The PDK used here is IHP SG13G2 with a modified .lib file: the timing, capacitance and power values were changed, while the .lef, .gds and wire RC files are unchanged. All results below are for the modified .lib, and differ from what the original PDK gives.

--- config.mk ---
export PLATFORM = ihp-sg13g2
export DESIGN_NAME = bf_prog_loader
export DESIGN_NICKNAME = d
export VERILOG_FILES = /design/src/rtl/bf_prog_loader.sv
export SDC_FILE = /design/constraint.sdc
export NUM_CORES = 1
export LEC_CHECK = 0
export BUFFER_PORTS_ARGS = -buffer_cell sg13g2_buf_2
export CAP_MARGIN = 20
export CORE_MARGIN = 17
export CORE_UTILIZATION = 40
export CTS_CLUSTER_DIAMETER = 80
export CTS_CLUSTER_SIZE = 4
export DETAILED_ROUTE_END_ITERATION = 7
export GPL_TIMING_DRIVEN = 0
export LIB_FILES = /design/modified/sg13g2_stdcell_typ_1p20V_25C.lib
export SYNTH_ARGS = -nofsm -noshare
export SYNTH_HDL_FRONTEND = slang
export SYNTH_SLANG_ARGS = --single-unit
--- constraint.sdc ---
create_clock -name clk -period 4.7 [get_ports clk]
set_input_delay 0.94 -clock clk [delete_from_list [all_inputs] [get_ports clk]]
set_output_delay 0.94 -clock clk [all_outputs]
set_load 0.01 [all_outputs]
--- src/rtl/bf_prog_loader.sv ---
// UART-fed Brainfuck program loader: translates source characters into 4-bit opcodes,
// writes them to program RAM, terminates the program with HALT, and releases the CPU once brackets balance.
module bf_prog_loader #(
  parameter int ADDR_W = 10,
  parameter int DEPTH  = 1024,
  parameter int NEST_W = 8
) (
  input  logic              clk,
  input  logic              rst,
  input  logic              i_rx_dv,
  input  logic [7:0]        i_rx_byte,
  input  logic              i_reload,
  output logic [ADDR_W-1:0] o_prog_address,
  output logic [3:0]        o_prog_data,
  output logic              o_prog_wren,
  output logic              o_cpu_rst_n,
  output logic              o_loading,
  output logic              o_done,
  output logic              o_error,
  output logic [ADDR_W:0]   o_prog_len
);

  typedef enum logic [1:0] {S_LOAD, S_TERM, S_DONE, S_ERROR} state_t;

  localparam logic [ADDR_W-1:0] LAST_ADDR = ADDR_W'(DEPTH - 1);
  localparam logic [3:0] OP_HALT  = 4'd0;
  localparam logic [3:0] OP_OPEN  = 4'd7;
  localparam logic [3:0] OP_CLOSE = 4'd8;

  state_t              state, state_n;
  logic [ADDR_W-1:0]   addr, addr_n;
  logic [NEST_W-1:0]   nest, nest_n;
  logic [ADDR_W:0]     len_n;
  logic [ADDR_W-1:0]   wr_addr_n;
  logic [3:0]          wr_data_n;
  logic                wren_n;

  logic [3:0]          op;
  logic                is_op;
  logic                is_term;

  // Character decode; anything not listed is whitespace/comment and produces no write.
  always_comb begin
    op      = OP_HALT;
    is_op   = 1'b1;
    is_term = 1'b0;
    unique case (i_rx_byte)
      8'h3E:        op = 4'd1;   // '>'
      8'h3C:        op = 4'd2;   // '<'
      8'h2B:        op = 4'd3;   // '+'
      8'h2D:        op = 4'd4;   // '-'
      8'h2E:        op = 4'd5;   // '.'
      8'h2C:        op = 4'd6;   // ','
      8'h5B:        op = OP_OPEN;
      8'h5D:        op = OP_CLOSE;
      8'h21, 8'h00: begin is_op = 1'b0; is_term = 1'b1; end
      default:      is_op = 1'b0;
    endcase
  end

  // NOTE: every signal assigned here gets a default first, so no path can infer a latch.
  always_comb begin
    state_n   = state;
    addr_n    = addr;
    nest_n    = nest;
    len_n     = o_prog_len;
    wr_addr_n = o_prog_address;
    wr_data_n = o_prog_data;
    wren_n    = 1'b0;

    unique case (state)
      S_LOAD: begin
        if (i_rx_dv && is_term) begin
          // HALT goes out while in TERM; addr stays so prog_len excludes it.
          state_n   = S_TERM;
          wren_n    = 1'b1;
          wr_addr_n = addr;
          wr_data_n = OP_HALT;
        end else if (i_rx_dv && is_op) begin
          if (addr == LAST_ADDR ||
              (op == OP_OPEN  && nest == '1) ||
              (op == OP_CLOSE && nest == '0)) begin
            state_n = S_ERROR;
          end else begin
            wren_n    = 1'b1;
            wr_addr_n = addr;
            wr_data_n = op;
            addr_n    = addr + ADDR_W'(1);
            len_n     = o_prog_len + (ADDR_W+1)'(1);
            if (op == OP_OPEN)  nest_n = nest + NEST_W'(1);
            if (op == OP_CLOSE) nest_n = nest - NEST_W'(1);
          end
        end
      end
      S_TERM: state_n = (nest == '0) ? S_DONE : S_ERROR;
      S_DONE, S_ERROR: begin
        if (i_reload) begin
          state_n = S_LOAD;
          addr_n  = '0;
          nest_n  = '0;
          len_n   = '0;
        end
      end
      default: state_n = S_LOAD;
    endcase
  end

  // NOTE: sequential state uses non-blocking assignments so all registers update together at the edge.
  always_ff @(posedge clk or negedge rst) begin
    if (!rst) begin
      state          <= S_LOAD;
      addr           <= '0;
      nest           <= '0;
      o_prog_len     <= '0;
      o_prog_address <= '0;
      o_prog_data    <= '0;
      o_prog_wren    <= 1'b0;
    end else begin
      state          <= state_n;
      addr           <= addr_n;
      nest           <= nest_n;
      o_prog_len     <= len_n;
      o_prog_address <= wr_addr_n;
      o_prog_data    <= wr_data_n;
      o_prog_wren    <= wren_n;
    end
  end

  // Status decodes straight from the state register, so the CPU is released only after HALT landed.
  assign o_cpu_rst_n = (state == S_DONE);
  assign o_done      = (state == S_DONE);
  assign o_error     = (state == S_ERROR);
  assign o_loading   = (state == S_LOAD) || (state == S_TERM);

endmodule
--- ihp-sg13g2_excerpts/config.mk ---
# From ihp-sg13g2/config.mk (excerpt)
# The design's config.mk overrides what is set with ?=.
export DONT_USE_CELLS += \
sg13g2_lgcp_1 \
sg13g2_sighold \
sg13g2_slgcp_1 \
sg13g2_dfrbp_2
export CORE_MARGIN ?= 17.5
export PLACE_DENSITY ?= 0.65
export MIN_ROUTING_LAYER    ?= Metal2
export MAX_ROUTING_LAYER    ?= Metal5
--- ihp-sg13g2_excerpts/tech.lef ---
# From ihp-sg13g2/lef/sg13g2_tech.lef (excerpt)
LAYER Metal2
  TYPE ROUTING ;
  DIRECTION VERTICAL ;
  PITCH 0.48 ;
  WIDTH 0.20 ;
END Metal2
LAYER Metal3
  TYPE ROUTING ;
  DIRECTION HORIZONTAL ;
  PITCH 0.42 ;
  WIDTH 0.20 ;
END Metal3
LAYER Metal4
  TYPE ROUTING ;
  DIRECTION VERTICAL ;
  PITCH 0.48 ;
  WIDTH 0.20 ;
END Metal4
LAYER Metal5
  TYPE ROUTING ;
  DIRECTION HORIZONTAL ;
  PITCH 0.42 ;
  WIDTH 0.20 ;
END Metal5
# From ihp-sg13g2/lef/sg13g2_stdcell.lef (excerpt)
SITE CoreSite
  CLASS CORE ;
  SIZE 0.48 BY 3.78 ;
END CoreSite
--- ihp-sg13g2_excerpts/setRC.tcl ---
# From ihp-sg13g2/setRC.tcl (excerpt)
# Resistance in kohm and capacitance in pF, per um of wire. Final timing uses extracted values instead.
set_layer_rc -layer Metal2 -resistance 2.53519E-03 -capacitance 1.69121E-04
set_layer_rc -layer Metal3 -resistance 1.54329E-03 -capacitance 1.82832E-04
set_layer_rc -layer Metal4 -resistance 6.31424E-04 -capacitance 1.66454E-04
set_layer_rc -layer Metal5 -resistance 6.84051E-04 -capacitance 8.57431E-05
set_wire_rc -signal -resistance 2.07259E-03 -capacitance 1.73072E-04
set_wire_rc -clock -resistance 2.48603E-03 -capacitance 1.44812E-04
--- ihp-sg13g2_excerpts/modified/cells.lib ---
/* Modified .lib (not the original IHP SG13G2 values) */
/* An excerpt, not the whole library; the values are the modified ones that the flow read. Cells:
   for some kinds of gate, the type with the most total area after synthesis (run 1). Some cells of
   the worst setup path after layout (run 1) are included. Some of that path's arcs have their delay
   table, with only the index points near the path's slews and loads. Where several tables fit an
   arc's edges, the slowest sets its delay; tables that set no delay on this path are left out. The
   other tables are samples, cut to their first index points. Other cells, attributes and tables are
   omitted. */
/* /design/modified/sg13g2_stdcell_typ_1p20V_25C.lib (modified) */
library (sg13g2_stdcell_typ_1p20V_25C) {
  delay_model : table_lookup;
  capacitive_load_unit (1,pf);
  leakage_power_unit : "1pW";
  time_unit : "1ns";
  voltage_unit : "1V";
  input_threshold_pct_fall : 50;
  input_threshold_pct_rise : 50;
  nom_voltage : 1.2;
  output_threshold_pct_fall : 50;
  output_threshold_pct_rise : 50;
  slew_lower_threshold_pct_fall : 20;
  slew_lower_threshold_pct_rise : 20;
  slew_upper_threshold_pct_fall : 80;
  slew_upper_threshold_pct_rise : 80;
  power_lut_template (POWER_7x7ds1) {
    variable_1 : input_transition_time;
    variable_2 : total_output_net_capacitance;
  }
  lu_table_template (TIMING_DELAY_7x7ds1) {
    variable_1 : input_net_transition;
    variable_2 : total_output_net_capacitance;
  }
  power_lut_template (passive_POWER_7x1ds1) {
    variable_1 : input_transition_time;
  }
  cell (sg13g2_a21oi_1) {
    area : 9.072;
    cell_leakage_power : 103.029;
    pin (Y) {
      direction : "output";
      function : "!((A1*A2)+B1)";
    }
    pin (A1) {
      direction : "input";
      capacitance : 0.00328517;
    }
    pin (A2) {
      direction : "input";
      capacitance : 0.00332394;
    }
    pin (B1) {
      direction : "input";
      capacitance : 0.00313734;
    }
  }
  cell (sg13g2_a21oi_2) {
    area : 14.5152;
    pin (Y) {
      direction : "output";
      function : "!((A1*A2)+B1)";
      timing () {
        related_pin : "A2";
        timing_sense : negative_unate;
        timing_type : combinational;
        cell_rise (TIMING_DELAY_7x7ds1) {
          index_1 ("0.0966, 0.174");
          index_2 ("0.001, 0.0468, 0.078");
          values ( \
            "0.0981857, 0.27357, 0.386641", \
            "0.118169, 0.308364, 0.422591" \
          );
        }
      }
    }
    pin (A1) {
      direction : "input";
      capacitance : 0.00633621;
    }
    pin (A2) {
      direction : "input";
      capacitance : 0.00662751;
    }
    pin (B1) {
      direction : "input";
      capacitance : 0.00614772;
    }
  }
  cell (sg13g2_and2_1) {
    area : 9.072;
    cell_leakage_power : 136.234;
    pin (X) {
      direction : "output";
      function : "(A*B)";
    }
    pin (A) {
      direction : "input";
      capacitance : 0.00269511;
    }
    pin (B) {
      direction : "input";
      capacitance : 0.00268829;
    }
  }
  cell (sg13g2_and2_2) {
    area : 10.8864;
    pin (X) {
      direction : "output";
      function : "(A*B)";
      timing () {
        related_pin : "B";
        timing_sense : positive_unate;
        timing_type : combinational;
        cell_fall (TIMING_DELAY_7x7ds1) {
          index_1 ("0.174, 0.3294, 0.6408");
          index_2 ("0.001, 0.0468");
          values ( \
            "0.234678, 0.346175", \
            "0.303551, 0.421945", \
            "0.400206, 0.533793" \
          );
        }
      }
    }
    pin (A) {
      direction : "input";
      capacitance : 0.00269096;
    }
    pin (B) {
      direction : "input";
      capacitance : 0.00270641;
    }
  }
  cell (sg13g2_buf_1) {
    area : 7.2576;
    pin (X) {
      direction : "output";
      function : "A";
      timing () {
        related_pin : "A";
        timing_sense : positive_unate;
        timing_type : combinational;
        cell_rise (TIMING_DELAY_7x7ds1) {
          index_1 ("0.0186, 0.0966, 0.174");
          index_2 ("0.001, 0.0234, 0.039, 0.0648");
          values ( \
            "0.0884676, 0.205261, 0.282826, 0.410858", \
            "0.147694, 0.265626, 0.343317, 0.471148", \
            "0.184743, 0.303987, 0.381531, 0.509577" \
          );
        }
      }
    }
    pin (A) {
      direction : "input";
      capacitance : 0.00212759;
    }
  }
  cell (sg13g2_buf_8) {
    area : 23.5872;
    cell_leakage_power : 893.57;
    pin (X) {
      direction : "output";
      function : "A";
    }
    pin (A) {
      direction : "input";
      capacitance : 0.00805183;
    }
  }
  cell (sg13g2_dfrbpq_1) {
    area : 48.9888;
    cell_leakage_power : 653.46;
    pin (Q) {
      direction : "output";
      function : "IQ";
      timing () {
        related_pin : "CLK";
        timing_sense : non_unate;
        timing_type : rising_edge;
        cell_rise (TIMING_DELAY_7x7ds1) {
          index_1 ("0.0186, 0.0966");
          index_2 ("0.001, 0.0234, 0.039");
          values ( \
            "0.234468, 0.332334, 0.397308", \
            "0.290824, 0.389553, 0.454701" \
          );
        }
      }
    }
    pin (CLK) {
      direction : "input";
      capacitance : 0.00229883;
      internal_power () {
        rise_power (passive_POWER_7x1ds1) {
          index_1 ("0.0186, 0.0966, 0.174");
          values ( \
            "0.0165702, 0.0159907, 0.0160303" \
          );
        }
      }
    }
    pin (D) {
      direction : "input";
      capacitance : 0.00117828;
    }
    pin (RESET_B) {
      direction : "input";
      capacitance : 0.00422193;
    }
    ff (IQ,IQN) {
      clear : "RESET_B'";
      clocked_on : "CLK";
      next_state : "D";
    }
  }
  cell (sg13g2_inv_1) {
    area : 5.4432;
    cell_leakage_power : 93.8748;
    pin (Y) {
      direction : "output";
      function : "!(A)";
      timing () {
        related_pin : "A";
        timing_sense : negative_unate;
        timing_type : combinational;
        cell_rise (TIMING_DELAY_7x7ds1) {
          index_1 ("0.0186, 0.0966, 0.174");
          index_2 ("0.001, 0.0234, 0.039");
          values ( \
            "0.0380447, 0.157059, 0.237053", \
            "0.0736918, 0.235651, 0.318833", \
            "0.0914997, 0.297906, 0.390788" \
          );
        }
      }
    }
    pin (A) {
      direction : "input";
      capacitance : 0.00240866;
    }
  }
  cell (sg13g2_mux2_1) {
    area : 18.144;
    cell_leakage_power : 354.728;
    pin (X) {
      direction : "output";
      function : "(!S*A0)+(S*A1)";
      timing () {
        related_pin : "S";
        timing_sense : negative_unate;
        timing_type : combinational;
        when : "(A0 * !A1)";
        cell_fall (TIMING_DELAY_7x7ds1) {
          index_1 ("0.3294, 0.6408");
          index_2 ("0.001, 0.0234");
          values ( \
            "0.257349, 0.333227", \
            "0.30868, 0.384585" \
          );
        }
      }
      internal_power () {
        related_pin : "S";
        rise_power (POWER_7x7ds1) {
          index_1 ("0.0186, 0.0966, 0.174");
          index_2 ("0.001, 0.0234, 0.039");
          values ( \
            "0.0102568, 0.0106868, 0.0107179", \
            "0.0101535, 0.0105618, 0.0106278", \
            "0.0101183, 0.0104465, 0.0105162" \
          );
        }
      }
    }
    pin (A0) {
      direction : "input";
      capacitance : 0.00297519;
    }
    pin (A1) {
      direction : "input";
      capacitance : 0.00308653;
    }
    pin (S) {
      direction : "input";
      capacitance : 0.00540383;
    }
  }
  cell (sg13g2_nand3_1) {
    area : 9.072;
    cell_leakage_power : 136.008;
    pin (Y) {
      direction : "output";
      function : "!(A*B*C)";
      timing () {
        related_pin : "A";
        timing_sense : negative_unate;
        timing_type : combinational;
        cell_fall (TIMING_DELAY_7x7ds1) {
          index_1 ("0.174, 0.3294");
          index_2 ("0.001, 0.0234");
          values ( \
            "0.17041, 0.502135", \
            "0.215211, 0.619302" \
          );
        }
      }
    }
    pin (A) {
      direction : "input";
      capacitance : 0.00276458;
    }
    pin (B) {
      direction : "input";
      capacitance : 0.00288911;
    }
    pin (C) {
      direction : "input";
      capacitance : 0.00286;
    }
  }
  cell (sg13g2_nor2_1) {
    area : 7.2576;
    cell_leakage_power : 71.3142;
    pin (Y) {
      direction : "output";
      function : "!(A+B)";
    }
    pin (A) {
      direction : "input";
      capacitance : 0.00231092;
    }
    pin (B) {
      direction : "input";
      capacitance : 0.00221849;
    }
  }
  cell (sg13g2_nor4_1) {
    area : 10.8864;
    pin (Y) {
      direction : "output";
      function : "!(A+B+C+D)";
      timing () {
        related_pin : "C";
        timing_sense : negative_unate;
        timing_type : combinational;
        cell_rise (TIMING_DELAY_7x7ds1) {
          index_1 ("0.3294, 0.6408");
          index_2 ("0.001, 0.0234");
          values ( \
            "0.323261, 0.919201", \
            "0.389096, 1.09573" \
          );
        }
      }
    }
    pin (A) {
      direction : "input";
      capacitance : 0.00226993;
    }
    pin (B) {
      direction : "input";
      capacitance : 0.00228228;
    }
    pin (C) {
      direction : "input";
      capacitance : 0.00225897;
    }
    pin (D) {
      direction : "input";
      capacitance : 0.00215277;
    }
  }
  cell (sg13g2_o21ai_1) {
    area : 9.072;
    cell_leakage_power : 170.964;
    pin (Y) {
      direction : "output";
      function : "!((A1+A2)*B1)";
      timing () {
        related_pin : "A1";
        timing_sense : negative_unate;
        timing_type : combinational;
        cell_rise (TIMING_DELAY_7x7ds1) {
          index_1 ("0.0186, 0.0966, 0.174");
          index_2 ("0.001, 0.0234");
          values ( \
            "0.0735256, 0.24599", \
            "0.104883, 0.281635", \
            "0.125272, 0.312142" \
          );
        }
      }
      internal_power () {
        related_pin : "B1";
        rise_power (POWER_7x7ds1) {
          index_1 ("0.0186, 0.0966");
          index_2 ("0.001, 0.0234");
          values ( \
            "0.00271004, 0.00353186", \
            "0.00246462, 0.00315416" \
          );
        }
      }
    }
    pin (A1) {
      direction : "input";
      capacitance : 0.00360756;
    }
    pin (A2) {
      direction : "input";
      capacitance : 0.00357444;
    }
    pin (B1) {
      direction : "input";
      capacitance : 0.0034343;
    }
  }
  cell (sg13g2_or2_1) {
    area : 9.072;
    cell_leakage_power : 193.024;
    pin (X) {
      direction : "output";
      function : "(A+B)";
      timing () {
        related_pin : "A";
        timing_sense : positive_unate;
        timing_type : combinational;
        cell_rise (TIMING_DELAY_7x7ds1) {
          index_1 ("0.0186, 0.0966");
          index_2 ("0.001, 0.0234");
          values ( \
            "0.072713, 0.15782", \
            "0.120654, 0.206436" \
          );
        }
      }
    }
    pin (A) {
      direction : "input";
      capacitance : 0.00224656;
    }
    pin (B) {
      direction : "input";
      capacitance : 0.00209038;
    }
  }
  cell (sg13g2_xor2_1) {
    area : 14.5152;
    cell_leakage_power : 212.54;
    pin (X) {
      direction : "output";
      function : "(A^B)";
      timing () {
        related_pin : "A";
        timing_sense : non_unate;
        timing_type : combinational;
        cell_rise (TIMING_DELAY_7x7ds1) {
          index_1 ("0.0186, 0.0966, 0.174");
          index_2 ("0.001, 0.0234, 0.039");
          values ( \
            "0.0828039, 0.26884, 0.396257", \
            "0.123149, 0.315511, 0.443342", \
            "0.147838, 0.354798, 0.483699" \
          );
        }
      }
    }
    pin (A) {
      direction : "input";
      capacitance : 0.00505584;
    }
    pin (B) {
      direction : "input";
      capacitance : 0.00451934;
    }
  }
}
The following results are with the modified .lib, not the original.
# Word-level counts from Yosys, hierarchy flattened
# Index checks and enable logic that the tools add are counted.
[classes]
add_sub_neg = 4
n_mux = 36
shift = 0
div = 0
bitwise_logic = 0
magnitude_cmp = 0
n_reduce_logical = 19
multipliers = 0
eq_ne = 24
[op_table]
columns = ["cell", "count"]
rows = [
  ["two-way mux 10 bit", 7],
  ["== test 8 x 6 -> 1 bit, second input constant", 7],
  ["two-way mux 8 bit", 6],
  ["two-way mux 11 bit", 4],
  ["case mux 4 bit (8 select lines)", 1],
  ["case mux 11 bit (2 select lines)", 1],
  ["case mux 10 bit (2 select lines)", 1],
  ["== test 8 x 7 -> 1 bit, second input constant", 2],
  ["zero test 8 bit", 2],
  ["case mux 8 bit (2 select lines)", 1],
  ["two-way mux 4 bit", 3],
  ["adder 11 x 1 -> 11 bit, second input constant", 1],
  ["adder 10 x 1 -> 10 bit, second input constant", 1],
  ["== test 10 bit, second input constant", 1],
  ["inequality test 2 bit, second input constant", 5],
  ["inequality test 3 bit, second input constant", 3],
  ["adder 8 x 1 -> 8 bit, second input constant", 1],
  ["== test 8 bit, second input constant", 1],
  ["two-way mux 2 bit", 4],
  ["OR reduction 8 bit", 1],
  ["subtractor 8 x 1 -> 8 bit, second input constant", 1],
  ["two-way mux 1 bit", 7],
  ["case mux 2 bit (3 select lines)", 1],
  ["AND reduction 3 bit", 2],
  ["11 further kinds", 19],
]
[totals]
word_cells = 90
rom_bits = 0
ram_bits = 0
reg_bits = 46
latch_bits = 0
out_inout_bits = 30
memories = 0

# Logic depth before layout (Yosys ltp)
# Gate-level depths: netlist (run 1).
[depth]
ltp_word = 10
depth_mapped = 9

# Worst setup path after synthesis (run 1)
# Ideal clock, no wire load.
[synth_timing]
path_type = "input-to-reg"
start = "in i_rx_byte[5]"
end = "reg o_prog_address[1]"
t_required_ps = 4514
setup_time_ps = 186
path_stages = 7
slack_ps = 1696
arrival_time_ps = 2818
path_buffers = 1
path_cell_list = "nand3b_1 -> nor3_2 -> a221oi_1 -> and2_2 -> a21oi_2 -> buf_8 -> mux2_1"
[synth_via]
elab_chain_len = 8
word_cells_on_any_way = 27
[synth_rtl]
columns = ["item", "line", "text"]
rows = [
  ["start, declared", "11", "input logic [7:0] i_rx_byte,"],
  ["== test 8 x 7 -> 1 bit or == test 8 x 6 -> 1 bit (tied branches)", "47", "unique case (i_rx_byte)"],
  ["case mux 4 bit (8 select lines)", "47", ""],
  ["== test 4 x 3 -> 1 bit", "81", "(op == OP_OPEN && nest == '1) ||"],
  ["logical AND 1 bit", "81", ""],
  ["logical OR 1 bit", "80", "if (addr == LAST_ADDR ||"],
  ["logical OR 1 bit", "81", ""],
  ["inequality test 2 bit (no source line)", "-", ""],
  ["AND reduction 3 bit (no source line)", "-", ""],
  ["end signal, assigned", "123", "o_prog_address <= wr_addr_n;"],
  ["end, declared", "13", "output logic [ADDR_W-1:0] o_prog_address,"],
]
# Several ways; a longest one is shown, not always the timed one.
# A chain may end at the register's enable or synchronous reset.

# Final worst setup path (run 1)
[layout_timing]
start = "reg nest[1]"
end = "reg o_prog_address[8]"
[layout_via]
elab_chain_len = 6
word_cells_on_any_way = 8
[layout_rtl]
columns = ["item", "line", "text"]
rows = [
  ["start, declared", "32", "logic [NEST_W-1:0] nest, nest_n;"],
  ["start signal, assigned", "121", "nest <= nest_n;"],
  ["== test 8 bit", "81", ""],
  ["logical AND 1 bit", "81", ""],
  ["logical OR 1 bit", "80", ""],
  ["logical OR 1 bit (*)", "81", ""],
  ["inequality test 2 bit (no source line) (*)", "-", ""],
  ["AND reduction 3 bit (no source line) (*)", "-", ""],
]
# Mark *: on every way between the ends. The rest lies on a longest branch, timed or not.

# Use of the excerpt's cells after synthesis (run 1)
[synth_cell_usage]
columns = ["cell", "count", "area_um2"]
rows = [
  ["dfrbpq_1", 46, 2253.5],
  ["mux2_1", 18, 326.6],
  ["o21ai_1", 25, 226.8],
  ["nor2_1", 29, 210.5],
  ["nand3_1", 22, 199.6],
  ["buf_8", 6, 141.5],
  ["a21oi_1", 13, 117.9],
  ["inv_1", 17, 92.5],
  ["xor2_1", 6, 87.1],
  ["and2_1", 9, 81.6],
  ["nor4_1", 7, 76.2],
  ["a21oi_2", 3, 43.5],
  ["or2_1", 4, 36.3],
  ["buf_1", 4, 29.0],
  ["and2_2", 1, 10.9],
  ["other types (23)", 85, 919.8],
  ["all cells", 295, 4853.4],
]

# Slew, load and delay along the final worst setup path (run 1)
# Extracted parasitics: loads include the wires, and delays are computed at the effective capacitance, not at the whole load.
[layout_path_start]
path_type = "reg-to-reg"
launch_clock_arrival_ns = 0.4562
[layout_arcs]
columns = ["cell", "pins", "edge_in_out", "input_wire_delay_ns", "input_slew_ns", "load_cap_pF", "arc_delay_ns", "out_arrival_ns"]
rows = [
  ["dfrbpq_1", "CLK to Q", "rise to rise", 0.0000, 0.0855, 0.0097, 0.3212, 0.7774],
  ["buf_8", "A to X", "rise to rise", 0.0001, 0.0736, 0.0116, 0.1544, 0.9319],
  ["buf_1", "A to X", "rise to rise", 0.0001, 0.0391, 0.0348, 0.2777, 1.2097],
  ["nand3_1", "A to Y", "rise to fall", 0.0004, 0.2620, 0.0144, 0.4186, 1.6286],
  ["nor4_1", "C to Y", "fall to rise", 0.0001, 0.3500, 0.0059, 0.4590, 2.0877],
  ["a221oi_1", "A2 to Y", "rise to fall", 0.0001, 0.3877, 0.0149, 0.3067, 2.3945],
  ["and2_2", "B to X", "fall to fall", 0.0001, 0.2326, 0.0263, 0.3236, 2.7182],
  ["a21oi_2", "A2 to Y", "fall to rise", 0.0002, 0.0983, 0.0188, 0.1669, 2.8852],
  ["buf_1", "A to X", "rise to rise", 0.0002, 0.1388, 0.0571, 0.4528, 3.3382],
  ["buf_8", "A to X", "rise to rise", 0.0010, 0.4212, 0.0189, 0.3138, 3.6530],
  ["buf_1", "A to X", "rise to rise", 0.0000, 0.0728, 0.0521, 0.3894, 4.0424],
  ["mux2_1", "S to X", "rise to fall", 0.0005, 0.3850, 0.0031, 0.2738, 4.3166],
]
[layout_capture]
arrival_time_ns = 4.3167
t_required_ns = 4.9891
slack_ns = 0.6724

The following results are with the modified .lib, not the original.
==> results of run 1 <==
==> stage by stage <==
stage / hold WS, ns / instance area (sq um) / instances / worst slack, ns
2_1_floorplan: 0.425 / 4850 / 295 / 1.70
3_3_place_gp: 0.433 / 5230 / 336 / 0.950
3_5_place_dp: 0.439 / 5360 / 355 / 0.208
4_1_cts: 0.472 / 5500 / 366 / 0.685
5_1_grt: 0.490 / 5500 / 366 / 0.250
6_report: 0.465 / 5500 / 366 / 0.672
==> cells by family (layout without fill, tap and decap cells) <==
| kind of cell | count (synthesis) | count (layout) | synth area share, % |
|---|---|---|---|
| buffers and inverters | 28 | 99 | 5.72 |
| flip-flops | 46 | 46 | 46.4 |
| XOR/XNOR | 9 | 9 | 2.69 |
| multiplexers | 18 | 18 | 6.73 |
| AND/OR/NAND/NOR | 142 | 142 | 27.4 |
| AO/OA/AOI/OAI | 52 | 52 | 11.0 |
==> how the worst max path moves through the flow <==
| stage | start | endpoint | slack (ns) | depth (start not counted) |
|---|---|---|---|---|
| floorplan | i_rx_byte[5] | o_prog_address[1] | 1.70 | 7 |
| global placement | i_rx_byte[5] | o_prog_address[8] | 0.95 | 8 |
| detailed placement | i_rx_byte[5] | o_prog_address[8] | 0.21 | 10 |
| CTS | i_rx_byte[5] | o_prog_address[8] | 0.69 | 10 |
| global route | nest[1] | o_prog_address[7] | 0.25 | 11 |
| finish | nest[1] | o_prog_address[8] | 0.67 | 11 |
==> worst max-delay path, cell delays in order, from the launching register on <==
cell             delay [ns]
sg13g2_dfrbpq_1        0.32
sg13g2_buf_8           0.15
sg13g2_buf_1           0.28
sg13g2_nand3_1         0.42
sg13g2_nor4_1          0.46
sg13g2_a221oi_1        0.31
sg13g2_and2_2          0.32
sg13g2_a21oi_2         0.17
sg13g2_buf_1           0.45
sg13g2_buf_8           0.31
sg13g2_buf_1           0.39
sg13g2_mux2_1          0.27
==> report_power, final <==
| group | switching, uW | internal (uW) | total (uW) |
|---|---|---|---|
| Combinational | 152 | 115 | 267 |
| Clock | 83.9 | 70.4 | 155 |
| Sequential | 20.9 | 847 | 868 |
==> sequential cells by signal, summed over array words and instances, names as in the netlist <==
register	count
nest	8
o_prog_address	10
addr	10
o_prog_wren	1
o_prog_len	11
o_prog_data	4
state	2
==> cells in the mapped netlist, drive strengths merged <==
master	instances	area share, %
inv	17	1.9
nor2	32	5.0
dfrbpq	46	46
a21oi	16	3.3
nand2	19	2.9
nor3	16	3.1
or4	2	0.64
or2	5	0.97
and4	3	0.93
nor2b	1	0.19
nand3	22	4.1
dlygate4sd2	1	0.30
nand3b	6	1.6
a21o	3	0.79
xnor2	3	0.90
nand2b	7	1.4
and2	10	1.9
buf	10	3.5
xor2	6	1.8
nor4	8	2.0
and3	1	0.26
nand4	8	1.8
a221oi	6	1.8
mux2	18	6.7
o21ai	25	4.7
or3	2	0.52
a22oi	2	0.45
==> layout by cell type (no fill, tap or decap), types with 6 or more instances in the layout <==
cell type        netlist  routed
sg13g2_inv_1          17      19
sg13g2_mux2_1         18      18
sg13g2_buf_8           6       6
sg13g2_and2_1          9       9
sg13g2_xor2_1          6       6
sg13g2_nor4_1          7       7
sg13g2_dfrbpq_1       46      46
sg13g2_nand2b_1        6       6
sg13g2_nand3_1        22      22
sg13g2_a221oi_1        6       6
sg13g2_nand3b_1        6       6
sg13g2_buf_4           0       9
sg13g2_nand4_1         8       8
sg13g2_buf_2           0      41
sg13g2_buf_1           4      23
sg13g2_nor3_1         15      15
sg13g2_a21oi_1        13      13
sg13g2_nor2_1         29      29
sg13g2_nand2_1        18      18
sg13g2_o21ai_1        25      25
==> per-layer routing <==
layer	vias up	wire length (microns)	track usage, %
Metal5	-	0	0
Metal1	1223	-	-
Metal4	0	367	0.153
Metal3	58	4710	11.1
Metal2	1100	4900	16.2
==> final cells by class <==
| class | instances | area, sq um |
|---|---|---|
| plain buffers | 11 | 185 |
| clock buffers | 9 | 131 |
| clock inverters | 2 | 10.9 |
| fillers | 716 | 6080 |
| inverters | 17 | 92.5 |
| multi-input cells | 221 | 2320 |
| flip-flops and latches | 46 | 2250 |
| repair buffers | 60 | 510 |
==> flow_results.xml, run 1 <==
<?xml version="1.0" encoding="UTF-8"?>
<metrics>
  <group name="die">
    <metric name="top_level_ports" unit="">42</metric>
    <metric name="floorplan.initialDensity" unit="%">41.9</metric>
    <metric name="height_of_the_die" unit="microns">144</metric>
    <metric name="rows" unit="">28</metric>
    <metric name="die_footprint" unit="sq um">20800</metric>
    <metric name="placeableCoreArea" unit="sq um">11600</metric>
    <metric name="die_w" unit="microns">144</metric>
    <metric name="tapcell.inserted" unit="">0</metric>
  </group>
  <group name="timing">
    <metric name="final.min_clock_period" unit="ns">4.03</metric>
    <metric name="timing_max_transition_violations_final" unit="">0</metric>
    <metric name="worst_slew_pin_slew" unit="ns">0.708</metric>
    <metric name="setup_viol" unit="">0</metric>
    <metric name="fmax" unit="MHz">248</metric>
    <metric name="fin_tns_setup" unit="ns">0</metric>
    <metric name="finalHoldViolCount" unit="">0</metric>
    <metric name="grt_setup_unrepaired" unit="">false</metric>
    <metric name="post-route-period-util" unit="%">85.7</metric>
    <metric name="drv_fanout" unit="">0</metric>
    <metric name="final.setup_skew" unit="ns">0.0132</metric>
    <metric name="slew_headroom" unit="%">71.8</metric>
  </group>
  <group name="setup_path">
    <metric name="startpoint_type" unit="">flop</metric>
    <metric name="worst_path_required_time" unit="ns">4.99</metric>
    <metric name="critPathMaxFanout" unit="">8</metric>
    <metric name="crit_type" unit="">reg -&gt; reg</metric>
    <metric name="timing.rr.end" unit="">o_prog_address[8]</metric>
    <metric name="timing.rr.start" unit="">nest[1]</metric>
    <metric name="timing.reg2reg.worst_path_depth" unit="">11</metric>
    <metric name="timing.critical_path.to_type" unit="">flop</metric>
    <metric name="regToRegSetupSlack" unit="ns">0.67</metric>
    <metric name="worstPathArrival" unit="ns">4.32</metric>
  </group>
  <group name="global_route">
    <metric name="grt_pass1_vias" unit="">2457</metric>
    <metric name="grt_antenna_before_repair" unit="">0</metric>
    <metric name="grt_max_degree" unit="">9</metric>
    <metric name="groute.usage.overall" unit="%">6.71</metric>
    <metric name="globalRouteOverflowTotal" unit="">0</metric>
    <metric name="grt_first_pass_wirelength" unit="mm">16.1</metric>
  </group>
  <group name="clocking">
    <metric name="cts-buffers-inserted" unit="">9</metric>
    <metric name="cts_tree" unit="">done</metric>
    <metric name="htreeDepth" unit="">3</metric>
    <metric name="worst_setup_hold_path_clk_slew" unit="ns">0.09</metric>
    <metric name="cts_setup_buffers" unit="">0</metric>
    <metric name="clk-insertion-delay-late" unit="ns">0.46</metric>
    <metric name="clk_root_buffer_cell" unit="">sg13g2_buf_4</metric>
    <metric name="cts_hold_repair.buffers" unit="">0</metric>
    <metric name="clockBufferDepth" unit="">2</metric>
    <metric name="post_cts.resized_instances" unit="">0</metric>
    <metric name="clkSinkCount" unit="">46</metric>
  </group>
  <group name="finish">
    <metric name="final_nets" unit="">378</metric>
    <metric name="syn2layout_area_growth" unit="%">13.4</metric>
    <metric name="antenna-diode-count" unit="">0</metric>
    <metric name="final_layout_size_suffix_gt1_share" unit="%">19.1</metric>
    <metric name="finish.utilization" unit="%">47.5</metric>
  </group>
  <group name="logic_synthesis">
    <metric name="postSynthRegisterBits" unit="">46</metric>
    <metric name="yosysWarningCount" unit="">1</metric>
    <metric name="synthesis.instances" unit="">295</metric>
    <metric name="syn-cell-area" unit="sq um">4850</metric>
    <metric name="post_synth_net_total" unit="">307</metric>
    <metric name="syn_avg_cell_area" unit="sq um">16.5</metric>
    <metric name="post_synth_num_cell_types" unit="">38</metric>
    <metric name="synth-seq-area-share" unit="%">46.4</metric>
  </group>
  <group name="power_and_ir_drop">
    <metric name="power.total" unit="uW">1290</metric>
    <metric name="worst_ir_drop_vdd" unit="uV">6270</metric>
    <metric name="leakagePower" unit="uW">0.632</metric>
    <metric name="p_per_area" unit="nW/um^2">234</metric>
  </group>
  <group name="place">
    <metric name="gp_routability_congestion" unit="">0.491</metric>
    <metric name="numPortBuffers" unit="">41</metric>
    <metric name="dp_hpwl" unit="mm">7.56</metric>
  </group>
  <group name="hold_path">
    <metric name="hold_path_depth" unit="">1</metric>
    <metric name="start_point_of_the_worst_hold_path" unit="">o_prog_address[3]</metric>
    <metric name="worst_hold_path.endpoint" unit="">o_prog_address[3]</metric>
    <metric name="worst_min_delay_path_category" unit="">reg -&gt; reg</metric>
  </group>
  <group name="routing">
    <metric name="via_per_inst" unit="">6.51</metric>
    <metric name="drt-total-wl" unit="mm">9.98</metric>
    <metric name="antenna_left" unit="">0</metric>
    <metric name="routed_wire_length_per_instance" unit="microns">27.3</metric>
    <metric name="drt_first_iter_violations" unit="">172</metric>
    <metric name="via_count" unit="">2381</metric>
    <metric name="detailedRoute.firstPassIterationCount" unit="">4</metric>
    <metric name="drcViolationCount" unit="">0</metric>
  </group>
  <group name="run">
    <metric name="maxCapViolations" unit="">0</metric>
  </group>
  <group name="run_status">
    <metric name="status" unit="">finished, final reports clean</metric>
  </group>
</metrics>
Note: power is estimated with default switching activity, not from simulation.
==> run 2, diff against run 1 <==
--- a/config.mk
+++ b/config.mk
@@ -7,6 +7,8 @@
 export LEC_CHECK = 0
 export BUFFER_PORTS_ARGS = -buffer_cell sg13g2_buf_2
 export CAP_MARGIN = 20
+export CELL_PAD_IN_SITES_DETAIL_PLACEMENT = 1
+export CELL_PAD_IN_SITES_GLOBAL_PLACEMENT = 1
 export CORE_MARGIN = 17
 export CORE_UTILIZATION = 40
 export CTS_CLUSTER_DIAMETER = 80
@@ -14,6 +16,7 @@
 export DETAILED_ROUTE_END_ITERATION = 7
 export GPL_TIMING_DRIVEN = 0
 export LIB_FILES = /design/modified/sg13g2_stdcell_typ_1p20V_25C.lib
+export PLACE_DENSITY_LB_ADDON = 0.1
 export SYNTH_ARGS = -nofsm -noshare
 export SYNTH_HDL_FRONTEND = slang
 export SYNTH_SLANG_ARGS = --single-unit
The following results are with the modified .lib, not the original.
==> flow_results.xml, run 2 (same netlist as run 1, synthesis figures left out) <==
<?xml version="1.0" encoding="UTF-8"?>
<metrics>
  <group name="run_status">
    <metric name="status" unit="">finished, final reports clean</metric>
  </group>
  <group name="clocking">
    <metric name="clockBufferDepth" unit="">2</metric>
    <metric name="cts_tree" unit="">done</metric>
    <metric name="clkSinkCount" unit="">46</metric>
    <metric name="cts_hold_repair.buffers" unit="">0</metric>
    <metric name="clk_root_buffer_cell" unit="">sg13g2_buf_4</metric>
    <metric name="htreeDepth" unit="">3</metric>
    <metric name="cts_setup_buffers" unit="">0</metric>
    <metric name="worst_setup_hold_path_clk_slew" unit="ns">0.07</metric>
    <metric name="clk-insertion-delay-late" unit="ns">0.44</metric>
    <metric name="cts-buffers-inserted" unit="">9</metric>
    <metric name="post_cts.resized_instances" unit="">0</metric>
  </group>
  <group name="routing">
    <metric name="via_count" unit="">2371</metric>
    <metric name="detailedRoute.firstPassIterationCount" unit="">4</metric>
    <metric name="highest_layer" unit="">Metal4</metric>
    <metric name="routed_length_on_metal2" unit="mm">5.54</metric>
    <metric name="drt-total-wl" unit="mm">10.5</metric>
    <metric name="antenna_left" unit="">0</metric>
    <metric name="drcViolationCount" unit="">0</metric>
    <metric name="drt_first_iter_violations" unit="">113</metric>
    <metric name="via_per_inst" unit="">6.50</metric>
    <metric name="wl_metal4" unit="microns">224</metric>
    <metric name="routed_wire_length_per_instance" unit="microns">28.9</metric>
    <metric name="metal3_length" unit="mm">4.77</metric>
  </group>
  <group name="timing">
    <metric name="grt_setup_unrepaired" unit="">false</metric>
    <metric name="timing_max_transition_violations_final" unit="">0</metric>
    <metric name="slew_headroom" unit="%">69.5</metric>
    <metric name="fin_tns_setup" unit="ns">0</metric>
    <metric name="finalHoldViolCount" unit="">0</metric>
    <metric name="final.min_clock_period" unit="ns">4.04</metric>
    <metric name="final.setup_skew" unit="ns">0.0103</metric>
    <metric name="worst_slew_pin_slew" unit="ns">0.765</metric>
    <metric name="post-route-period-util" unit="%">86.0</metric>
    <metric name="fmax" unit="MHz">248</metric>
    <metric name="drv_fanout" unit="">0</metric>
    <metric name="setup_viol" unit="">0</metric>
  </group>
  <group name="die">
    <metric name="tapcell.inserted" unit="">0</metric>
    <metric name="rows" unit="">28</metric>
    <metric name="floorplan.initialDensity" unit="%">41.9</metric>
    <metric name="die_footprint" unit="sq um">20800</metric>
    <metric name="top_level_ports" unit="">42</metric>
    <metric name="die_w" unit="microns">144</metric>
    <metric name="height_of_the_die" unit="microns">144</metric>
    <metric name="placeableCoreArea" unit="sq um">11600</metric>
  </group>
  <group name="setup_path">
    <metric name="timing.critical_path.from" unit="">i_rx_byte[4]</metric>
    <metric name="worst_path_required_time" unit="ns">4.98</metric>
    <metric name="startpoint_type" unit="">input pin</metric>
    <metric name="critPathMaxFanout" unit="">8</metric>
    <metric name="crit_type" unit="">in -&gt; reg</metric>
    <metric name="timing.rr.start" unit="">nest[1]</metric>
    <metric name="timing.critical_path.to_type" unit="">flop</metric>
    <metric name="worstPathArrival" unit="ns">4.32</metric>
  </group>
  <group name="place">
    <metric name="numPortBuffers" unit="">41</metric>
    <metric name="dp_hpwl" unit="mm">8.19</metric>
    <metric name="gp_routability_congestion" unit="">0.477</metric>
  </group>
  <group name="finish">
    <metric name="layout_commonest_cell" unit="">sg13g2_dfrbpq_1</metric>
    <metric name="syn2layout_area_growth" unit="%">13.3</metric>
    <metric name="biggestRegsByFlops" unit="">o_prog_len: 11 flops, addr: 10 flops, o_prog_address: 10 flops</metric>
    <metric name="final_nets" unit="">377</metric>
    <metric name="top_register" unit="">o_prog_len</metric>
    <metric name="largest_register_ff_count" unit="">11</metric>
    <metric name="final_cell_mix" unit="">46 x sg13g2_dfrbpq_1, 41 x sg13g2_buf_2, 29 x sg13g2_nor2_1</metric>
    <metric name="final_layout_size_suffix_gt1_share" unit="%">19.2</metric>
    <metric name="fillers" unit="">805</metric>
    <metric name="antenna-diode-count" unit="">0</metric>
  </group>
  <group name="global_route">
    <metric name="groute.usage.overall" unit="%">7.15</metric>
    <metric name="grt_pass1_vias" unit="">2589</metric>
    <metric name="grt_antenna_before_repair" unit="">0</metric>
    <metric name="globalRouteOverflowTotal" unit="">0</metric>
    <metric name="grt_first_pass_wirelength" unit="mm">17.1</metric>
    <metric name="grt_max_degree" unit="">9</metric>
  </group>
  <group name="hold_path">
    <metric name="worst_min_delay_path_category" unit="">reg -&gt; reg</metric>
    <metric name="start_point_of_the_worst_hold_path" unit="">o_prog_address[6]</metric>
  </group>
  <group name="run">
    <metric name="maxCapViolations" unit="">0</metric>
  </group>
  <group name="power_and_ir_drop">
    <metric name="leakagePower" unit="uW">0.591</metric>
    <metric name="worst_ir_drop_vdd" unit="uV">3210</metric>
    <metric name="p_per_area" unit="nW/um^2">235</metric>
    <metric name="power.total" unit="uW">1290</metric>
  </group>
</metrics>
-- run 2: cell count changes in the layout (fill, tap and decap cells not counted), sizes merged --
cell / previous run / this run
buf: 79 / 78
-- run 2: layout make-up --
class / instances / area [sq um] / area share [%]
Buffer: 11 / 185 / 3.37
Clock buffer: 9 / 131 / 2.38
Clock inverter: 2 / 10.9 / 0.198
Inverter: 17 / 92.5 / 1.68
Multi-Input combinational cell: 221 / 2320 / 42.2
Sequential cell: 46 / 2250 / 41.0
Timing Repair Buffer: 59 / 503 / 9.14
-- run 2: path summary, 6_finish.rpt --
| path | slack (ns) | to | depth (start not counted) |
|---|---|---|---|
| setup reg to reg | 0.66 | o_prog_address[2] | 11 |
| setup / recovery | 0.66 | o_prog_address[2] | 10 |
| max in group asynchronous | 2.53 | o_prog_len[9] | 4 |
| hold / removal | 0.46 | o_prog_address[6] | 2 |
| min in group asynchronous | 1.07 | o_prog_address[5] | 2 |
| hold reg to reg | 0.46 | o_prog_address[6] | 2 |
-- run 2: metrics by stage --
step	area (sq um)	setup WS, ns	cells	hold slack (ns)	util (%)
detailed placement	5360	0.119	354	0.438	46.2
CTS	5500	0.604	365	0.471	47.5
floorplan	4850	1.70	295	0.425	-
global placement	5230	0.852	336	0.433	45.1
finish	5500	0.660	365	0.460	47.5
global route	5500	0.260	365	0.487	47.5
-- run 2: report_power, final --
part           switching (uW)  internal, uW
logic                     157           115
registers                21.5           847
clock network            80.0          70.3
-- run 2: critical path: stages --
cell and delay (ns):
sg13g2_buf_2 0.16, sg13g2_nand3b_1 0.34, sg13g2_nor3_2 0.61, sg13g2_a221oi_1 0.35, sg13g2_and2_2 0.33, sg13g2_a21oi_2 0.17
sg13g2_buf_1 0.45, sg13g2_buf_8 0.31, sg13g2_buf_1 0.39, sg13g2_mux2_1 0.27
-- run 2: layer usage --
metal   track usage (%)  up-vias
Metal5                0        -
Metal4           0.0438        0
Metal3             11.3       46
Metal2             18.0     1098
Metal1                -     1227
==> run 3, diff against run 2 <==
--- a/config.mk
+++ b/config.mk
@@ -5,7 +5,6 @@
 export SDC_FILE = /design/constraint.sdc
 export NUM_CORES = 1
 export LEC_CHECK = 0
-export BUFFER_PORTS_ARGS = -buffer_cell sg13g2_buf_2
 export CAP_MARGIN = 20
 export CELL_PAD_IN_SITES_DETAIL_PLACEMENT = 1
 export CELL_PAD_IN_SITES_GLOBAL_PLACEMENT = 1
@@ -14,6 +13,7 @@
 export CTS_CLUSTER_DIAMETER = 80
 export CTS_CLUSTER_SIZE = 4
 export DETAILED_ROUTE_END_ITERATION = 7
+export DONT_BUFFER_PORTS = 1
 export GPL_TIMING_DRIVEN = 0
 export LIB_FILES = /design/modified/sg13g2_stdcell_typ_1p20V_25C.lib
 export PLACE_DENSITY_LB_ADDON = 0.1
The following results are with the modified .lib, not the original.
==> flow_results.xml, run 3 (same netlist as run 1, synthesis figures left out) <==
<?xml version="1.0" encoding="UTF-8"?>
<metrics>
  <group name="clocking">
    <metric name="cts-buffers-inserted" unit="">9</metric>
    <metric name="post_cts.resized_instances" unit="">0</metric>
    <metric name="cts_hold_repair.buffers" unit="">0</metric>
    <metric name="clk-insertion-delay-late" unit="ns">0.45</metric>
    <metric name="clockBufferDepth" unit="">2</metric>
    <metric name="clkSinkCount" unit="">46</metric>
    <metric name="cts_tree" unit="">done</metric>
    <metric name="worst_setup_hold_path_clk_slew" unit="ns">0.09</metric>
    <metric name="htreeDepth" unit="">3</metric>
    <metric name="clk_root_buffer_cell" unit="">sg13g2_buf_4</metric>
    <metric name="cts_setup_buffers" unit="">0</metric>
  </group>
  <group name="finish">
    <metric name="multi_input_area" unit="sq um">2320</metric>
    <metric name="register_area" unit="sq um">2250</metric>
    <metric name="biggestRegsByFlops" unit="">o_prog_len: 11 flops, addr: 10 flops, o_prog_address: 10 flops</metric>
    <metric name="fillers" unit="">798</metric>
    <metric name="final_layout_size_suffix_gt1_share" unit="%">9.18</metric>
    <metric name="antenna-diode-count" unit="">0</metric>
    <metric name="layout_commonest_cell" unit="">sg13g2_dfrbpq_1</metric>
    <metric name="top_register" unit="">o_prog_len</metric>
    <metric name="final_cell_mix" unit="">46 x sg13g2_dfrbpq_1, 29 x sg13g2_nor2_1, 25 x sg13g2_o21ai_1</metric>
    <metric name="post-route-cell-area" unit="sq um">5070</metric>
    <metric name="largest_register_ff_count" unit="">11</metric>
    <metric name="syn2layout_area_growth" unit="%">4.41</metric>
    <metric name="final_nets" unit="">328</metric>
    <metric name="finish.utilization" unit="%">43.8</metric>
  </group>
  <group name="run">
    <metric name="maxCapViolations" unit="">0</metric>
  </group>
  <group name="place">
    <metric name="dp_hpwl" unit="mm">7.78</metric>
    <metric name="numPortBuffers" unit="">0</metric>
    <metric name="postPlaceCellArea" unit="sq um">4930</metric>
    <metric name="gp_routability_congestion" unit="">0.488</metric>
  </group>
  <group name="timing">
    <metric name="finalHoldViolCount" unit="">0</metric>
    <metric name="worst_slew_pin_slew" unit="ns">0.814</metric>
    <metric name="final.min_clock_period" unit="ns">4.08</metric>
    <metric name="slew_headroom" unit="%">67.6</metric>
    <metric name="fmax" unit="MHz">245</metric>
    <metric name="drv_fanout" unit="">0</metric>
    <metric name="timing_max_transition_violations_final" unit="">0</metric>
    <metric name="grt_setup_unrepaired" unit="">false</metric>
    <metric name="fin_tns_setup" unit="ns">0</metric>
    <metric name="setup_viol" unit="">0</metric>
    <metric name="post-route-period-util" unit="%">86.9</metric>
    <metric name="final.setup_skew" unit="ns">0.0225</metric>
  </group>
  <group name="routing">
    <metric name="via_per_inst" unit="">6.97</metric>
    <metric name="metal3_length" unit="mm">4.66</metric>
    <metric name="via_count" unit="">2204</metric>
    <metric name="antenna_left" unit="">0</metric>
    <metric name="wl_metal4" unit="microns">241</metric>
    <metric name="routed_wire_length_per_instance" unit="microns">33.0</metric>
    <metric name="drcViolationCount" unit="">0</metric>
    <metric name="detailedRoute.firstPassIterationCount" unit="">4</metric>
    <metric name="drt_first_iter_violations" unit="">107</metric>
    <metric name="drt-total-wl" unit="mm">10.4</metric>
    <metric name="routed_length_on_metal2" unit="mm">5.54</metric>
  </group>
  <group name="die">
    <metric name="die_footprint" unit="sq um">20800</metric>
    <metric name="height_of_the_die" unit="microns">144</metric>
    <metric name="placeableCoreArea" unit="sq um">11600</metric>
    <metric name="top_level_ports" unit="">42</metric>
    <metric name="floorplan.initialDensity" unit="%">41.9</metric>
    <metric name="die_w" unit="microns">144</metric>
    <metric name="rows" unit="">28</metric>
    <metric name="tapcell.inserted" unit="">0</metric>
  </group>
  <group name="global_route">
    <metric name="grt_antenna_before_repair" unit="">0</metric>
    <metric name="grt_first_pass_wirelength" unit="mm">16.4</metric>
    <metric name="globalRouteOverflowTotal" unit="">0</metric>
    <metric name="groute.usage.overall" unit="%">6.96</metric>
    <metric name="grt_max_degree" unit="">47</metric>
    <metric name="grt_pass1_vias" unit="">2385</metric>
  </group>
  <group name="run_status">
    <metric name="status" unit="">finished, final reports clean</metric>
  </group>
  <group name="power_and_ir_drop">
    <metric name="p_per_area" unit="nW/um^2">251</metric>
    <metric name="worst_ir_drop_vdd" unit="uV">3460</metric>
    <metric name="leakagePower" unit="uW">0.633</metric>
  </group>
  <group name="hold_path">
    <metric name="worst_min_delay_path_category" unit="">reg -&gt; reg</metric>
    <metric name="hold_path_depth" unit="">1</metric>
    <metric name="worst_hold_path.endpoint" unit="">o_prog_address[9]</metric>
    <metric name="start_point_of_the_worst_hold_path" unit="">addr[9]</metric>
  </group>
  <group name="setup_path">
    <metric name="timing.rr.start" unit="">nest[1]</metric>
    <metric name="regToRegSetupSlack" unit="ns">0.62</metric>
    <metric name="worst_path_required_time" unit="ns">4.97</metric>
    <metric name="startpoint_type" unit="">flop</metric>
    <metric name="worstPathArrival" unit="ns">4.36</metric>
    <metric name="timing.rr.end" unit="">o_prog_address[2]</metric>
    <metric name="critPathMaxFanout" unit="">8</metric>
    <metric name="timing.critical_path.to_type" unit="">flop</metric>
    <metric name="crit_type" unit="">reg -&gt; reg</metric>
    <metric name="timing.reg2reg.worst_path_depth" unit="">11</metric>
  </group>
</metrics>
run 3: layer usage:
layer	part of all wire (%)	track usage, %	vias to the layer above
Metal5	0	0	-
Metal2	53	17.8	1045
Metal4	2.3	0	0
Metal1	-	-	1127
Metal3	45	10.9	32
run 3: how the worst max path moves through the flow:
stage,startpoint,cells after the start,endpoint
after floorplan,i_rx_byte[5],7,o_prog_address[1]
after global placement,i_rx_byte[5],7,addr[2]
after detailed placement,i_rx_byte[5],9,o_prog_address[2]
after CTS,state[1],7,o_done
after global routing,nest[1],11,o_prog_address[2]
final,nest[1],11,o_prog_address[2]
run 3: per-stage QoR:
stage / cells / setup slack (ns) / power, uW / hold slack, ns
finish: 316 / 0.616 / 1270 / 0.504
detailed placement: 305 / 0.297 / 1140 / 0.481
global route: 316 / 0.280 / 1320 / 0.514
floorplan: 295 / 1.70 / 1060 / 0.425
global placement: 295 / 1.08 / 1120 / 0.458
CTS: 316 / 0.531 / 1280 / 0.509
run 3: layout make-up:
type | count | share of cell area (%)
clock inverters | 2 | 0.215
repair buffers | 10 | 1.43
flip-flops and latches | 46 | 44.5
inverters | 17 | 1.83
multi-input cells | 221 | 45.8
plain buffers | 11 | 3.65
clock buffers | 9 | 2.58
run 3: worst max-delay path, stage by stage (launching register included):
cell and delay [ns]:
sg13g2_dfrbpq_1 0.32, sg13g2_buf_8 0.15, sg13g2_buf_1 0.28, sg13g2_nand3_1 0.48, sg13g2_nor4_1 0.45, sg13g2_a221oi_1 0.30
sg13g2_and2_2 0.33, sg13g2_a21oi_2 0.18, sg13g2_buf_1 0.44, sg13g2_buf_8 0.31, sg13g2_buf_1 0.40, sg13g2_mux2_1 0.28
run 3: where the power goes:
group | switching (uW) | total [uW] | internal [uW]
logic | 148 | 250 | 102
registers | 21.4 | 869 | 847
clock network | 83.4 | 154 | 70.4
total | 252 | 1270 | 1020
